==> config.mk <==
export PLATFORM = asap7
export DESIGN_NAME = dmem_arbiter_flat
export DESIGN_NICKNAME = d
export VERILOG_FILES = /design/src/rtl/dmem_pkg.sv /design/src/rtl/dmem_arbiter_if.sv /design/src/rtl/dmem_arbiter_rr_arb2.sv /design/src/rtl/dmem_arbiter.sv /design/src/flat_wrapper.sv
export SDC_FILE = /design/constraint.sdc
export NUM_CORES = 1
export LEC_CHECK = 0
export BUFFER_PORTS_ARGS = -buffer_cell BUFx4_ASAP7_75t_R
export CORE_MARGIN = 0.5
export CORE_UTILIZATION = 55
export CORNER = WC
export DETAILED_ROUTE_END_ITERATION = 6
export HOLD_SLACK_MARGIN = 8.0
export PLACE_DENSITY = 0.95
export SYNTH_ARGS = -nofsm -noshare
export SYNTH_HDL_FRONTEND = slang
export SYNTH_SLANG_ARGS = --single-unit
==> constraint.sdc <==
# times in ps, capacitances in fF
create_clock -name clk_i -period 1870 [get_ports clk_i]
set_clock_uncertainty 15 [all_clocks]
set_input_delay 187 -clock clk_i [delete_from_list [all_inputs] [get_ports clk_i]]
set_output_delay 187 -clock clk_i [all_outputs]
set_load 2 [all_outputs]
==> src/rtl/dmem_pkg.sv <==
// Shared encodings for the data-memory arbiter: FSM states, owner ids and the
// word returned when a memory access times out.
package dmem_pkg;

  typedef enum logic [1:0] {
    IDLE = 2'd0,
    BUSY = 2'd1,
    DONE = 2'd2
  } state_t;

  typedef enum logic {
    OWN_CPU = 1'b0,
    OWN_DBG = 1'b1
  } owner_t;

  localparam logic [31:0] DMEM_TIMEOUT_DATA = 32'hDEADBEEF;

endpackage

==> src/rtl/dmem_arbiter_if.sv <==
// Bundle of CPU, debug and memory bus signals around the data-memory arbiter.
// The slave modport is the arbiter's view; master is the surrounding system.
interface dmem_arbiter_if #(parameter int AW = 32);

  logic          cpu_req_i;
  logic          cpu_we_i;
  logic [AW-1:0] cpu_addr_i;
  logic [31:0]   cpu_wdata_i;
  logic [31:0]   cpu_rdata_o;
  logic          cpu_stall_o;

  logic          dbg_req_i;
  logic          dbg_we_i;
  logic [AW-1:0] dbg_addr_i;
  logic [31:0]   dbg_wdata_i;
  logic          dbg_gnt_o;
  logic          dbg_rvalid_o;
  logic [31:0]   dbg_rdata_o;

  logic          mem_req_o;
  logic          mem_we_o;
  logic [AW-1:0] mem_addr_o;
  logic [31:0]   mem_wdata_o;
  logic [31:0]   mem_rdata_i;
  logic          mem_ack_i;

  logic          err_o;

  modport slave (
    input  cpu_req_i, cpu_we_i, cpu_addr_i, cpu_wdata_i,
    output cpu_rdata_o, cpu_stall_o,
    input  dbg_req_i, dbg_we_i, dbg_addr_i, dbg_wdata_i,
    output dbg_gnt_o, dbg_rvalid_o, dbg_rdata_o,
    output mem_req_o, mem_we_o, mem_addr_o, mem_wdata_o,
    input  mem_rdata_i, mem_ack_i,
    output err_o
  );

  modport master (
    output cpu_req_i, cpu_we_i, cpu_addr_i, cpu_wdata_i,
    input  cpu_rdata_o, cpu_stall_o,
    output dbg_req_i, dbg_we_i, dbg_addr_i, dbg_wdata_i,
    input  dbg_gnt_o, dbg_rvalid_o, dbg_rdata_o,
    input  mem_req_o, mem_we_o, mem_addr_o, mem_wdata_o,
    output mem_rdata_i, mem_ack_i,
    input  err_o
  );

endinterface

==> src/rtl/dmem_arbiter_rr_arb2.sv <==
// Two-requester round-robin picker. The last-owner pointer starts at DBG so the
// CPU wins the first tie after reset.
module rr_arb2
  import dmem_pkg::*;
(
  input  logic   clk_i,
  input  logic   rst_i,
  input  logic   req_cpu,
  input  logic   req_dbg,
  input  logic   update,
  input  owner_t served,
  output logic   grant,
  output owner_t winner
);

  owner_t last;

  always_ff @(posedge clk_i or posedge rst_i) begin
    if (rst_i)       last <= OWN_DBG;
    else if (update) last <= served;
  end

  always_comb begin
    grant  = req_cpu | req_dbg;
    winner = OWN_CPU;
    if (req_cpu && req_dbg) begin
      if (last == OWN_DBG) winner = OWN_CPU;
      else                 winner = OWN_DBG;
    end else if (req_dbg) begin
      winner = OWN_DBG;
    end
  end

endmodule

==> src/rtl/dmem_arbiter.sv <==
// Sequences CPU and debug accesses onto a shared data memory with variable ack
// latency and a timeout watchdog. Define DMEM_ARB_PERF_EN for stall/conflict counters.
module dmem_arbiter
  import dmem_pkg::*;
#(
  parameter int AW      = 32,
  parameter int TIMEOUT = 16
) (
  input  logic        clk_i,
  input  logic        rst_i,
  dmem_arbiter_if.slave bus
`ifdef DMEM_ARB_PERF_EN
  ,
  output logic [31:0] stall_cnt_o,
  output logic [31:0] conflict_cnt_o
`endif
);

  localparam int CW = $clog2(TIMEOUT) + 1;
  localparam logic [AW-1:0] WORD_MASK = {{(AW-2){1'b1}}, 2'b00};

  state_t        state, state_nxt;
  owner_t        owner, winner;
  logic          grant, busy, timeout, stall;
  logic          we_q, err_q;
  logic [AW-1:0] addr_q;
  logic [31:0]   wdata_q, cpu_rdata_q, dbg_rdata_q;
  logic [CW-1:0] cnt;

  rr_arb2 u_arb (
    .clk_i  (clk_i),
    .rst_i  (rst_i),
    .req_cpu(bus.cpu_req_i),
    .req_dbg(bus.dbg_req_i),
    .update (state == DONE),
    .served (owner),
    .grant  (grant),
    .winner (winner)
  );

  assign busy    = (state == BUSY);
  assign timeout = busy && !bus.mem_ack_i && (cnt == CW'(TIMEOUT - 1));

  always_ff @(posedge clk_i or posedge rst_i) begin
    if (rst_i) state <= IDLE;
    else       state <= state_nxt;
  end

  always_comb begin
    state_nxt = state;
    case (state)
      IDLE:    if (grant) state_nxt = BUSY;
      BUSY:    if (bus.mem_ack_i || timeout) state_nxt = DONE;
      DONE:    state_nxt = IDLE;
      default: state_nxt = IDLE;
    endcase
  end

  // Read data lands straight in the per-owner output register so it is
  // visible during DONE and holds afterwards.
  always_ff @(posedge clk_i or posedge rst_i) begin
    if (rst_i) begin
      owner       <= OWN_CPU;
      we_q        <= 1'b0;
      addr_q      <= '0;
      wdata_q     <= '0;
      cnt         <= '0;
      cpu_rdata_q <= '0;
      dbg_rdata_q <= '0;
      err_q       <= 1'b0;
    end else begin
      case (state)
        IDLE: if (grant) begin
          owner <= winner;
          if (winner == OWN_DBG) begin
            we_q    <= bus.dbg_we_i;
            addr_q  <= bus.dbg_addr_i;
            wdata_q <= bus.dbg_wdata_i;
          end else begin
            we_q    <= bus.cpu_we_i;
            addr_q  <= bus.cpu_addr_i;
            wdata_q <= bus.cpu_wdata_i;
          end
        end
        BUSY: begin
          cnt <= cnt + 1'b1;
          if (bus.mem_ack_i) begin
            if (owner == OWN_CPU) cpu_rdata_q <= bus.mem_rdata_i;
            else                  dbg_rdata_q <= bus.mem_rdata_i;
          end else if (timeout) begin
            err_q <= 1'b1;
            if (owner == OWN_CPU) cpu_rdata_q <= DMEM_TIMEOUT_DATA;
            else                  dbg_rdata_q <= DMEM_TIMEOUT_DATA;
          end
        end
        DONE:    cnt <= '0;
        default: cnt <= '0;
      endcase
    end
  end

  // Reset also forces the stall and grant low so nothing leaks out while held.
  assign stall = bus.cpu_req_i && !rst_i && !((state == DONE) && (owner == OWN_CPU));

  assign bus.cpu_stall_o  = stall;
  assign bus.cpu_rdata_o  = cpu_rdata_q;
  assign bus.dbg_gnt_o    = !rst_i && (state == IDLE) && grant && (winner == OWN_DBG);
  assign bus.dbg_rvalid_o = (state == DONE) && (owner == OWN_DBG);
  assign bus.dbg_rdata_o  = dbg_rdata_q;
  assign bus.mem_req_o    = busy;
  assign bus.mem_we_o     = busy && we_q;
  assign bus.mem_addr_o   = busy ? (addr_q & WORD_MASK) : '0;
  assign bus.mem_wdata_o  = busy ? wdata_q : '0;
  assign bus.err_o        = err_q;

`ifdef DMEM_ARB_PERF_EN
  always_ff @(posedge clk_i or posedge rst_i) begin
    if (rst_i) begin
      stall_cnt_o    <= '0;
      conflict_cnt_o <= '0;
    end else begin
      if (stall && (stall_cnt_o != 32'hFFFF_FFFF))
        stall_cnt_o <= stall_cnt_o + 32'd1;
      if ((state == IDLE) && bus.cpu_req_i && bus.dbg_req_i &&
          (conflict_cnt_o != 32'hFFFF_FFFF))
        conflict_cnt_o <= conflict_cnt_o + 32'd1;
    end
  end
`endif

endmodule

==> src/flat_wrapper.sv <==
// flat-port wrapper written by rule: the top's interface ports become plain ports
module dmem_arbiter_flat import dmem_pkg::*;
#(
  parameter int AW      = 32,
  parameter int TIMEOUT = 16
)
  (clk_i, rst_i, bus_cpu_req_i, bus_cpu_we_i, bus_cpu_addr_i, bus_cpu_wdata_i, bus_cpu_rdata_o, bus_cpu_stall_o, bus_dbg_req_i, bus_dbg_we_i, bus_dbg_addr_i, bus_dbg_wdata_i, bus_dbg_gnt_o, bus_dbg_rvalid_o, bus_dbg_rdata_o, bus_mem_req_o, bus_mem_we_o, bus_mem_addr_o, bus_mem_wdata_o, bus_mem_rdata_i, bus_mem_ack_i, bus_err_o);
  dmem_arbiter_if #(.AW(AW)) bus_i ();
  input  logic clk_i;
  input  logic rst_i;
  input wire logic [$bits(bus_i.cpu_req_i)-1:0] bus_cpu_req_i;
  input wire logic [$bits(bus_i.cpu_we_i)-1:0] bus_cpu_we_i;
  input wire logic [$bits(bus_i.cpu_addr_i)-1:0] bus_cpu_addr_i;
  input wire logic [$bits(bus_i.cpu_wdata_i)-1:0] bus_cpu_wdata_i;
  output wire logic [$bits(bus_i.cpu_rdata_o)-1:0] bus_cpu_rdata_o;
  output wire logic [$bits(bus_i.cpu_stall_o)-1:0] bus_cpu_stall_o;
  input wire logic [$bits(bus_i.dbg_req_i)-1:0] bus_dbg_req_i;
  input wire logic [$bits(bus_i.dbg_we_i)-1:0] bus_dbg_we_i;
  input wire logic [$bits(bus_i.dbg_addr_i)-1:0] bus_dbg_addr_i;
  input wire logic [$bits(bus_i.dbg_wdata_i)-1:0] bus_dbg_wdata_i;
  output wire logic [$bits(bus_i.dbg_gnt_o)-1:0] bus_dbg_gnt_o;
  output wire logic [$bits(bus_i.dbg_rvalid_o)-1:0] bus_dbg_rvalid_o;
  output wire logic [$bits(bus_i.dbg_rdata_o)-1:0] bus_dbg_rdata_o;
  output wire logic [$bits(bus_i.mem_req_o)-1:0] bus_mem_req_o;
  output wire logic [$bits(bus_i.mem_we_o)-1:0] bus_mem_we_o;
  output wire logic [$bits(bus_i.mem_addr_o)-1:0] bus_mem_addr_o;
  output wire logic [$bits(bus_i.mem_wdata_o)-1:0] bus_mem_wdata_o;
  input wire logic [$bits(bus_i.mem_rdata_i)-1:0] bus_mem_rdata_i;
  input wire logic [$bits(bus_i.mem_ack_i)-1:0] bus_mem_ack_i;
  output wire logic [$bits(bus_i.err_o)-1:0] bus_err_o;
  assign bus_i.cpu_req_i = bus_cpu_req_i;
  assign bus_i.cpu_we_i = bus_cpu_we_i;
  assign bus_i.cpu_addr_i = bus_cpu_addr_i;
  assign bus_i.cpu_wdata_i = bus_cpu_wdata_i;
  assign bus_cpu_rdata_o = bus_i.cpu_rdata_o;
  assign bus_cpu_stall_o = bus_i.cpu_stall_o;
  assign bus_i.dbg_req_i = bus_dbg_req_i;
  assign bus_i.dbg_we_i = bus_dbg_we_i;
  assign bus_i.dbg_addr_i = bus_dbg_addr_i;
  assign bus_i.dbg_wdata_i = bus_dbg_wdata_i;
  assign bus_dbg_gnt_o = bus_i.dbg_gnt_o;
  assign bus_dbg_rvalid_o = bus_i.dbg_rvalid_o;
  assign bus_dbg_rdata_o = bus_i.dbg_rdata_o;
  assign bus_mem_req_o = bus_i.mem_req_o;
  assign bus_mem_we_o = bus_i.mem_we_o;
  assign bus_mem_addr_o = bus_i.mem_addr_o;
  assign bus_mem_wdata_o = bus_i.mem_wdata_o;
  assign bus_i.mem_rdata_i = bus_mem_rdata_i;
  assign bus_i.mem_ack_i = bus_mem_ack_i;
  assign bus_err_o = bus_i.err_o;
  dmem_arbiter #(.AW(AW), .TIMEOUT(TIMEOUT)) u_core (.clk_i(clk_i), .rst_i(rst_i), .bus(bus_i));
endmodule
== Word-level counts from Yosys, hierarchy flattened ==
Index checks and enable logic that the tools add are counted.

* Add/subtract/negate cells: 1
* Equality and inequality tests: 5
* Multiplexer cells: 20
* Bitwise logic cells: 3
* Reduce and logical (&&, ||, !) cells: 22

{| class="wikitable"
|+ Operators by type and width
! cell !! number
|-
| 2-to-1 mux 32 bit || 12
|-
| logical AND 1 bit || 11
|-
| case mux 5 bit (2 select lines) || 1
|-
| AND reduction 3 bit || 3
|-
| adder 5 x 1 -> 5 bit, second input constant || 1
|-
| equality test 5 x 4 -> 1 bit, second input constant || 1
|-
| 2-to-1 mux 1 bit || 4
|-
| 2-to-1 mux 2 bit || 2
|-
| case mux 2 bit (2 select lines) || 1
|-
| AND reduction 2 bit || 2
|-
| zero test 1 bit || 3
|-
| equality test 2 x 1 -> 1 bit, second input constant || 1
|-
| equality test 2 bit, second input constant || 1
|-
| zero test 2 bit || 1
|-
| != test 2 x 1 -> 1 bit, second input constant || 1
|-
| != test 2 bit, second input constant || 1
|-
| NOT 1 bit || 2
|-
| nonzero test 2 bit || 1
|-
| logical OR 1 bit || 1
|-
| OR 1 bit || 1
|}

* Flip-flop bits (word level): 139
* Output and inout bits: 134
* Logic and storage cells: 61

== Depth between registers and ports, before layout ==
Gate-level depths: netlist (run 1).

* Depth in word-level cells: 6
* Depth in mapped cells: 8

== Modules after synthesis ==
A second synthesis (run 1) with hierarchy kept.

* Cells, all modules: 709
* Area total of the unflattened synthesis: 102.497 µm²

{| class="wikitable"
|+ Modules (own cells, without submodules)
! module !! times used !! cells each !! area each (µm²) !! seq. area each (µm²)
|-
| dmem_arbiter || 1 || 701 || 101.608 || 51.555
|-
| rr_arb2 || 1 || 8 || 0.889 || 0.379
|}

== Worst setup path after synthesis (run 1) ==
No wires, ideal clock.

* Path kind: input to output
* Start point: input port rst_i
* End point: output port bus_cpu_stall_o
* Arrival: 1035.5 ps
* Required time: 1668.0 ps
* Path slack: 632.5 ps
* Cell stages on the path: 3
* Cell sequence: INVx1 > OA211x2 > BUFx2

* Cells in the longest elaborated chain, start to end: 3

{| class="wikitable"
|+ Ends and longest elaborated chain
! element !! RTL line !! text
|-
| from (decl) || flat_wrapper.sv:10 || <nowiki>input logic rst_i;</nowiki>
|-
| zero test 1 bit (no line) || -- ||
|-
| logical AND 1 bit (2 in a row) || dmem_arbiter.sv:103 || <nowiki>assign stall = bus.cpu_req_i && !rst_i && !((state == DONE) && (owner == OWN_CPU));</nowiki>
|-
| to (decl) || flat_wrapper.sv:16 || <nowiki>output wire logic [$bits(bus_i.cpu_stall_o)-1:0] bus_cpu_stall_o;</nowiki>
|}

Every way passes these cells.

== Final worst setup path (run 1) ==
* Start point: register u_core.state[0]
* End point: output port bus_mem_wdata_o[16]

* Cells in the longest elaborated chain, start to end: 2

{| class="wikitable"
|+ Ends and longest elaborated chain
! element !! RTL line !! text
|-
| from (decl) || dmem_arbiter.sv:22 || <nowiki>state_t state, state_nxt;</nowiki>
|-
| from (signal assigned) || dmem_arbiter.sv:46 || <nowiki>else state <= state_nxt;</nowiki>
|-
| equality test 2 x 1 -> 1 bit || dmem_arbiter.sv:41 || <nowiki>assign busy = (state == BUSY);</nowiki>
|-
| 2-to-1 mux 32 bit || dmem_arbiter.sv:113 || <nowiki>assign bus.mem_wdata_o = busy ? wdata_q : '0;</nowiki>
|-
| to (decl) || flat_wrapper.sv:27 || <nowiki>output wire logic [$bits(bus_i.mem_wdata_o)-1:0] bus_mem_wdata_o;</nowiki>
|}

Every way passes these cells.

==> results.py, run 1 <==
metrics = {
    "final_layout": {
        "fin_util_pct": 77.5,
        "fill_cells": 813,
        "multi_input_area_sq_um": 40.3,
        "area_delta_synth_final_pct": 37.7,
        "drive_above_1_share_pct": 33.0,
        "seqCellArea_sq_um": 51.9,
        "nets": 1217,
        "final_cell_area_sq_um": 143,
        "antennaDiodeCount": 0,
    },
    "floorplanning": {
        "initial_core_util_pct": 56.2,
        "die_area_sq_um": 218,
        "dieWidth_um": 14.8,
        "pin_count": 301,
        "rows": 50,
        "coreArea_sq_um": 185,
        "fp.dieH_um": 14.8,
    },
    "sta": {
        "slew_viol_final": 0,
        "setup_violations": 0,
        "max_freq_mhz": 1310,
        "tns_ps": 0,
        "max_slew.worst_pin.slew_ps": 279,
        "fin_crit_sh_pct": 40.9,
        "hold_viol_final": 0,
        "slew_headroom_pct": 12.9,
        "final.min_clock_period_ps": 764,
        "hold_slack_ps": 70.8,
        "grt_setup_unrepaired": "false",
    },
    "placement": {
        "io_buffers": 294,
        "place_area_sq_um": 136,
        "globalplace.congestion": 0.569,
        "hpwlAfterDp_mm": 1.69,
    },
    "worst_setup_path": {
        "crit_path_top_delay_cell": "DFFASRHQNx1",
        "crit_required_ps": 1668,
        "cp_max_fo": 40,
        "worst-path-buf-inv": 3,
        "cp-start-kind": "register",
        "reg2reg_from": "u_core.state[1]",
        "crit_start": "u_core.state[0]",
        "crit_arrival_ps": 562,
        "crit_family": "buffers and inverters",
        "cp-end-kind": "primary output",
        "crit_type": "register to primary output",
        "cp_slowest_stage_delay_ps": 140,
        "cp_cell_sequence": "INVx5, NAND2x1, BUFx3, NOR2x1, BUFx4",
    },
    "synth": {
        "synth_cell_types": 30,
        "ys_ff_latch": 137,
        "synthCells": 664,
        "synth_area_sq_um": 104,
        "yosys_warnings": 1,
        "ys.flop_type": "DFFASRHQNx1",
        "async_reset_ff_share_pct": 100,
        "synth_seq_area_share_pct": 49.9,
        "postSynthAreaPerCell_sq_um": 0.157,
    },
    "power_and_ir_drop": {
        "pwr-share-clk_pct": 16.1,
        "p_int_mw": 0.253,
        "p_comb_share_pct": 48.6,
        "power.share.switching_pct": 38.4,
        "power_density_nw_per_um2": 2880,
        "ir_drop_v": 0.00123,
        "p_sw_mw": 0.159,
        "p_leak_nw": 1420,
        "totalPowerFinal_mw": 0.414,
        "seq_power_share_pct": 35.2,
    },
    "cts": {
        "path_clk_slew_ps": 25,
        "clk_latency_ps": 122,
        "h-tree-depth": 4,
        "hold_buffers": 0,
        "cts_buffers": 17,
        "cts_resized": 0,
        "postCtsSetupRepairBufs": 0,
        "cts_tree": "built",
        "cts_sinks": 137,
        "cts_buffer_depth": 2,
        "clock-root-buffer": "BUFx4",
    },
    "routing": {
        "drt_iter0_markers": 200,
        "vias": 7739,
        "dr.pass1.iters": 4,
        "drt-total-wl_mm": 2.27,
        "ant_nets": 0,
        "viasPerCell": 6.65,
        "wl_per_cell_um": 1.95,
        "drc": 0,
    },
    "worst_hold_path": {
        "hold_path_class": "register to register",
        "worstHoldStart": "u_core.addr_q[16]",
    },
    "global_routing": {
        "grt_start_max_net_pins": 75,
        "grt_pass1_wl_mm": 3.61,
        "overflow": 0,
        "grt_pass1_vias": 7457,
        "grt_usage_pct": 13.1,
    },
    "run": {
        "drv_cap": 0,
    },
    "status": {
        "status": "complete, no violations",
    },
}
-- routing by layer --
metal  up-vias  global-route usage, %  wire length [um]
M3         660                   25.5              1100
M5           2                   4.30               121
M1        2820                      -                 -
M4         157                   8.03               396
M2        4098                   27.0               658
M7           -                      0                 0
M6           2                      0                 0
-- area by class of cell --
cell class                      count  area share (%)
Multi-Input combinational cell    355            28.1
Sequential cell                   137            36.2
Tie cell                          139            4.24
Clock buffer                       18            2.49
Tap cell                          100            2.03
Timing Repair Buffer              303            21.6
Inverter                           97            3.04
Clock inverter                     14            2.36
-- placed cells by master, fill, tap and decap left out --
| cell type | synthesis | layout |
|---|---|---|
| AO32x1 | 16 | 16 |
| INVx5 | 1 | 2 |
| CKINVDCx6p67 | 0 | 1 |
| DFFASRHQNx1 | 137 | 137 |
| NOR2x1 | 66 | 66 |
| INVx3 | 0 | 1 |
| XNOR2x2 | 1 | 1 |
| OR2x2 | 1 | 1 |
| AO21x1 | 2 | 2 |
| CKINVDCx5p33 | 0 | 8 |
| BUFx2 | 32 | 3 |
| INVx2 | 1 | 1 |
| BUFx6f | 21 | 1 |
| OA21x2 | 3 | 3 |
| INVx4 | 0 | 3 |
| INVx1 | 95 | 94 |
| TIELOx1 | 1 | 2 |
| AOI22x1 | 111 | 111 |
| INVx6 | 0 | 1 |
| NAND2x1 | 69 | 69 |
| XOR2x2 | 1 | 1 |
| OR4x1 | 1 | 1 |
| OAI21x1 | 4 | 4 |
| BUFx3 | 12 | 1 |
| BUFx10 | 0 | 17 |
| AND2x2 | 4 | 4 |
| AOI21x1 | 63 | 63 |
| OR2x4 | 1 | 1 |
| TIEHIx1 | 1 | 137 |
| OR3x1 | 4 | 4 |
| OA211x2 | 1 | 1 |
| AND3x1 | 6 | 6 |
| NOR2x2 | 1 | 1 |
| BUFx5 | 1 | 4 |
| BUFx4 | 0 | 295 |
-- stage by stage --
step	std cells	setup slack (ps)
finish	1163	1106
floorplan	801	633
global placement	1131	1168
global route	1163	1083
detailed placement	1131	1165
CTS	1163	1108
-- synth_stat cells (all sizes together) (2+ instances only) --
cell type / n / area share [%]
AOI22: 111 / 16
AOI21: 63 / 7.1
OR2: 2 / 0.20
AND2: 4 / 0.34
AO32: 16 / 1.8
BUF: 73 / 7.2
NOR2: 67 / 5.7
INV: 97 / 4.1
DFFASRHQN: 137 / 50
OA21: 3 / 0.29
AND3: 6 / 0.50
OAI21: 4 / 0.45
NAND2: 69 / 5.8
OR3: 4 / 0.34
AO21: 2 / 0.17
-- logic make-up after synthesis --
group	Yosys count	share of synthesized area (%)
AO/OA/AOI/OAI	200	25.4
XOR/XNOR	2	0.308
buffers and inverters	170	11.4
flip-flops	137	49.9
other	2	0.0840
AND/OR/NAND/NOR	153	13.0
-- final timing paths --
path / to / cells after the start / slack, ps
worst max-delay path: bus_mem_wdata_o[16] / 5 / 1106
worst min-delay path: u_core.addr_q[16] / 1 / 71
worst max register to register: u_core.addr_q[5] / 6 / 1234
worst min register to register: u_core.addr_q[16] / 1 / 71
max in group asynchronous: u_core.bus.dbg_rdata_o[30] / 3 / 1471
min in group asynchronous: u_core.addr_q[26] / 2 / 113
-- registers in the layout, summed over array words and instances, names as in the netlist --
signal / cells
u_core.addr_q: 30
u_core.u_arb.last: 1
u_core.wdata_q: 32
u_core.bus.cpu_rdata_o: 32
u_core.owner: 1
u_core.state: 2
u_core.cnt: 5
u_core.bus.err_o: 1
u_core.we_q: 1
u_core.bus.dbg_rdata_o: 32
-- power by group through the flow --
stage                     Combinational, mW  Clock [mW]  Sequential (mW)
after CTS                             0.201      0.0674            0.146
after detailed placement              0.200           0            0.147
after global placement                0.198           0            0.146
after floorplan                       0.141           0            0.144
final                                 0.201      0.0668            0.146
after global routing                  0.210      0.0699            0.148
(Power assumes the default switching activity.)
==> run 2: changes to the inputs <==
--- a/config.mk
+++ b/config.mk
@@ -7,11 +7,11 @@
 export LEC_CHECK = 0
 export BUFFER_PORTS_ARGS = -buffer_cell BUFx4_ASAP7_75t_R
 export CORE_MARGIN = 0.5
-export CORE_UTILIZATION = 55
+export CORE_UTILIZATION = 46
 export CORNER = WC
 export DETAILED_ROUTE_END_ITERATION = 6
 export HOLD_SLACK_MARGIN = 8.0
-export PLACE_DENSITY = 0.95
+export PLACE_DENSITY = 0.89
 export SYNTH_ARGS = -nofsm -noshare
 export SYNTH_HDL_FRONTEND = slang
 export SYNTH_SLANG_ARGS = --single-unit
==> constraint.sdc (replaced) <==
# times in ps, capacitances in fF
create_clock -name clk_i -period 630 [get_ports clk_i]
set_clock_uncertainty 15 [all_clocks]
set_input_delay 63 -clock clk_i [delete_from_list [all_inputs] [get_ports clk_i]]
set_output_delay 63 -clock clk_i [all_outputs]
set_load 2 [all_outputs]
==> results.py, run 2 (same netlist as run 1, synthesis figures left out) <==
metrics = {
    "power_and_ir_drop": {
        "ir_drop_v": 0.00289,
        "power_density_nw_per_um2": 7980,
        "totalPowerFinal_mw": 1.33,
        "p_leak_nw": 1740,
    },
    "routing": {
        "dr.pass1.iters": 4,
        "drt-total-wl_mm": 3.20,
        "drc": 0,
        "vias": 9908,
        "drt_iter0_markers": 197,
        "wl_per_cell_um": 2.13,
        "viasPerCell": 6.60,
        "ant_nets": 0,
    },
    "final_layout": {
        "fin_util_pct": 75.0,
        "drive_above_1_share_pct": 48.9,
        "area_delta_synth_final_pct": 60.0,
        "final_cell_area_sq_um": 167,
        "multi_input_area_sq_um": 40.3,
        "antennaDiodeCount": 0,
        "layout_common_cells": "BUFx2 (325), BUFx4 (296), DFFASRHQNx1 (137), TIEHIx1 (137), AOI22x1 (111)",
        "final_common_cell": "BUFx2",
        "nets": 1546,
        "fill_cells": 791,
        "seqCellArea_sq_um": 51.9,
    },
    "placement": {
        "globalplace.congestion": 0.561,
        "place_area_sq_um": 138,
        "hpwlAfterDp_mm": 1.69,
        "io_buffers": 294,
    },
    "worst_hold_path": {
        "hold_path_class": "primary input to register",
    },
    "floorplanning": {
        "pin_count": 301,
        "dieWidth_um": 16.0,
        "fp.dieH_um": 16.0,
        "rows": 55,
        "coreArea_sq_um": 222,
        "die_area_sq_um": 257,
        "initial_core_util_pct": 46.9,
    },
    "worst_setup_path": {
        "cp_cell_sequence": "INVx5, NAND2x1, BUFx4, NOR2x1, BUFx4",
        "crit_path_top_delay_cell": "DFFASRHQNx1",
        "cp-start-kind": "register",
        "crit_type": "register to primary output",
        "cp_max_fo": 34,
        "cp-end-kind": "primary output",
        "crit_arrival_ps": 538,
        "crit_required_ps": 552,
        "path_common_cell": "BUFx4",
        "cp_slowest_stage_delay_ps": 137,
    },
    "sta": {
        "setup_violations": 0,
        "max_slew.worst_pin.slew_ps": 259,
        "hold_viol_final": 0,
        "fin_crit_sh_pct": 97.8,
        "final.min_clock_period_ps": 616,
        "slew_viol_final": 0,
        "slew_headroom_pct": 18.9,
        "hold_slack_ps": 24.4,
        "max_freq_mhz": 1620,
    },
    "cts": {
        "postCtsSetupRepairBufs": 0,
        "cts_buffer_depth": 2,
        "clk_latency_ps": 121,
        "cts_tree": "built",
        "path_clk_slew_ps": 24,
        "cts_buffers": 17,
        "h-tree-depth": 4,
        "cts_sinks": 137,
        "clock-root-buffer": "BUFx4",
    },
    "global_routing": {
        "grt_pass1_vias": 8866,
        "overflow": 0,
        "grt_usage_pct": 13.0,
        "grt_pass1_wl_mm": 4.39,
        "grt_start_max_net_pins": 87,
    },
    "run": {
        "drv_cap": 0,
    },
    "status": {
        "status": "complete, no violations",
    },
}
==> run 2: power by group <==
part	switching (mW)	internal, mW
logic	0.341	0.355
clock network	0.0917	0.102
registers	0.0833	0.354
==> run 2: through the flow <==
step	setup slack [ps]	cells	setup TNS, ps
after global routing	-0.376	1502	-0.650
after CTS	15.4	1419	0
after global placement	126	1149	0
after floorplan	21.8	801	0
final	13.9	1502	0
after detailed placement	123	1149	0
==> run 2: cell type report <==
type / instances / share of cell area [%]
repair buffers: 632 / 33.1
flip-flops and latches: 137 / 31.2
multi-input cells: 355 / 24.2
tie cells: 139 / 3.65
inverters: 97 / 2.63
clock buffers: 18 / 2.13
well taps: 110 / 1.93
clock inverters: 14 / 1.21
==> run 2: timing repair <==
| action | 4_1_cts | 5_1_grt |
|---|---|---|
| gates resized for setup | 0 | 1 |
| hold buffers | 238 | 83 |
| endpoints found under the setup margin | 0 | 24 |
| hold endpoints to repair | 180 | 120 |
==> run 2: worst max-delay path, delay by kind of cell, from the launching register on <==
kind / cells / cell delay, ps
DFF: 1 / 137
buffers and inverters: 3 / 176
and+or+nand+nor: 2 / 71
==> run 2: worst paths after layout <==
check,start,end,slack (ps),depth (start not counted)
worst min-delay path,bus_mem_rdata_i[0],u_core.bus.cpu_rdata_o[0],24,5
max in group asynchronous,rst_i,u_core.bus.dbg_rdata_o[11],361,5
worst max-delay path,u_core.state[0],bus_mem_addr_o[28],14,5
worst max register to register,u_core.state[1],u_core.wdata_q[25],91,6
min in group asynchronous,rst_i,u_core.addr_q[3],32,4
worst min register to register,u_core.bus.cpu_rdata_o[12],u_core.bus.cpu_rdata_o[12],72,1
==> run 2: per-layer routing <==
layer  track usage, %  wire length [um]  share of wire, %  up-vias
M7                  0                 0                 0        -
M6                  0                 0                 0        0
M5               2.98               114               3.6        0
M4               7.61               478                15      155
M3               27.0              1690                53     1018
M2               26.5               912                29     5257
M1                  -                 -                 -     3478
==> run 3: changes to the inputs <==
--- a/config.mk
+++ b/config.mk
@@ -7,11 +7,12 @@
 export LEC_CHECK = 0
 export BUFFER_PORTS_ARGS = -buffer_cell BUFx4_ASAP7_75t_R
 export CORE_MARGIN = 0.5
-export CORE_UTILIZATION = 46
+export CORE_UTILIZATION = 47
 export CORNER = WC
+export CTS_BUF_LIST = BUFx8_ASAP7_75t_R
 export DETAILED_ROUTE_END_ITERATION = 6
 export HOLD_SLACK_MARGIN = 8.0
-export PLACE_DENSITY = 0.89
+export PLACE_DENSITY = 0.91
 export SYNTH_ARGS = -nofsm -noshare
 export SYNTH_HDL_FRONTEND = slang
 export SYNTH_SLANG_ARGS = --single-unit
==> results.py, run 3 (same netlist as run 1, synthesis figures left out) <==
metrics = {
    "routing": {
        "drt-total-wl_mm": 2.70,
        "m2Wirelength_um": 767,
        "routed-wl-m4_um": 446,
        "drc": 0,
        "ant_nets": 0,
        "wl_per_cell_um": 2.02,
        "dr_wl_m3_mm": 1.38,
        "viasPerCell": 6.45,
        "vias": 8631,
        "dr.pass1.iters": 3,
        "drt_iter0_markers": 139,
    },
    "global_routing": {
        "grt_pass1_vias": 8556,
        "grt_pass1_wl_mm": 4.23,
        "grt_usage_pct": 13.3,
        "grt_start_max_net_pins": 82,
        "overflow": 0,
    },
    "final_layout": {
        "fill_cells": 880,
        "drive_above_1_share_pct": 42.2,
        "area_delta_synth_final_pct": 48.7,
        "layout_common_cells": "BUFx4 (294), BUFx2 (161), DFFASRHQNx1 (137), TIEHIx1 (137), AOI22x1 (111)",
        "antennaDiodeCount": 0,
        "nets": 1385,
        "final_cell_area_sq_um": 155,
        "final_common_cell": "BUFx4",
    },
    "floorplanning": {
        "rows": 54,
        "die_area_sq_um": 252,
        "coreArea_sq_um": 216,
        "pin_count": 301,
        "initial_core_util_pct": 48.3,
        "fp.dieH_um": 15.9,
        "dieWidth_um": 15.9,
    },
    "sta": {
        "fin_crit_sh_pct": 89.7,
        "final.min_clock_period_ps": 565,
        "setup_violations": 0,
        "hold_viol_final": 0,
        "grt_setup_unrepaired": "false",
        "max_slew.worst_pin.slew_ps": 270,
        "max_freq_mhz": 1770,
        "slew_headroom_pct": 15.6,
        "slew_viol_final": 0,
        "tns_ps": 0,
    },
    "cts": {
        "h-tree-depth": 4,
        "clk_latency_ps": 89,
        "clock-root-buffer": "BUFx8",
        "path_clk_slew_ps": 25,
        "cts_tree": "built",
        "cts_buffers": 17,
        "cts_sinks": 137,
        "cts_buffer_depth": 2,
    },
    "placement": {
        "globalplace.congestion": 0.571,
        "place_area_sq_um": 138,
        "hpwlAfterDp_mm": 1.74,
        "io_buffers": 294,
    },
    "worst_setup_path": {
        "reg2reg_depth": 6,
        "r2r_end": "u_core.addr_q[21]",
        "crit_path_top_delay_cell": "DFFASRHQNx1",
        "reg2reg_from": "u_core.state[1]",
        "cp_slowest_stage_delay_ps": 132,
        "crit_type": "register to primary output",
        "rrSetupSlack_ps": 79,
        "cp-start-kind": "register",
        "path_common_cell": "OR3x1",
        "cp_max_fo": 13,
        "cp_cell_sequence": "INVx2, OR3x1, OR3x1, INVx1, BUFx4",
        "crit_arrival_ps": 487,
        "crit_required_ps": 552,
        "cp-end-kind": "primary output",
    },
    "run": {
        "drv_cap": 0,
    },
    "power_and_ir_drop": {
        "p_leak_nw": 1580,
        "p_sw_mw": 0.495,
        "p_int_mw": 0.786,
        "p_comb_share_pct": 52.3,
        "power_density_nw_per_um2": 8280,
        "pwr-share-clk_pct": 13.9,
        "power.share.switching_pct": 38.6,
        "seq_power_share_pct": 33.9,
        "ir_drop_v": 0.00250,
    },
    "status": {
        "status": "complete, no violations",
    },
    "worst_hold_path": {
        "hold_path_class": "primary input to async pin",
    },
}
[run 3: cell count changes in the layout (fill, tap and decap cells not counted), sizes merged]
| cell | before | now |
|---|---|---|
| BUF | 650 | 490 |
| CKINVDC | 3 | 4 |
| INV | 108 | 106 |
[run 3: critical path, delay by kind of cell, from the launching register on]
kind                   cells  cell delay, ps
AND/OR/NAND/NOR            2             176
flip-flops                 1             132
buffers and inverters      3              83
[run 3: how the worst max path moves through the flow]
| stage | from | end | slack [ps] | cells past startpoint |
|---|---|---|---|---|
| finish | u_core.state[1] | bus_dbg_gnt_o | 65 | 5 |
| global route | u_core.state[1] | bus_dbg_gnt_o | 43 | 5 |
| CTS | u_core.state[1] | bus_dbg_gnt_o | 62 | 5 |
| detailed placement | u_core.state[1] | u_core.wdata_q[5] | 114 | 5 |
| global placement | u_core.state[1] | u_core.addr_q[21] | 122 | 5 |
| floorplan | rst_i | bus_cpu_stall_o | 22 | 3 |
[run 3: timing repair]
| item | 4_1_cts | 5_1_grt |
|---|---|---|
| resized for setup | 0 | 0 |
| hold buffers | 157 | 1 |
| setup buffers | 0 | 0 |
| endpoints found under the hold margin | 125 | 1 |
[run 3: routing by layer]
layer / share of wire, % / track usage, %
M7: 0 / 0
M4: 17 / 6.80
M6: 0 / 0
M2: 28 / 26.9
M3: 51 / 28.2
M5: 3.8 / 3.50
[run 3: power groups by stage]
stage,Combinational (mW),Clock [mW],Sequential (mW)
global route,0.701,0.186,0.440
global placement,0.585,0,0.434
finish,0.671,0.178,0.434
detailed placement,0.592,0,0.436
floorplan,0.417,0,0.425
CTS,0.662,0.179,0.432
[run 3: metrics by stage]
step                hold WS, ps  instances  worst slack [ps]  utilization (%)  power, mW
floorplan                  60.3        801              21.8                -      0.841
global placement           70.9       1149               122             63.9       1.02
detailed placement         71.2       1149               114             63.9       1.03
CTS                        8.04       1338              62.0             71.7       1.27
global route               8.73       1339              43.2             71.8       1.33
finish                     10.2       1339              64.8             71.8       1.28
[run 3: layout make-up]
class | instances | area, sq um | area share [%]
Clock inverter | 13 | 2.17 | 1.40
Sequential cell | 137 | 51.9 | 33.5
Tie cell | 139 | 6.08 | 3.93
Tap cell | 108 | 3.15 | 2.03
Clock buffer | 19 | 3.32 | 2.15
Multi-Input combinational cell | 355 | 40.3 | 26.0
Inverter | 97 | 4.37 | 2.82
Timing Repair Buffer | 471 | 43.6 | 28.1
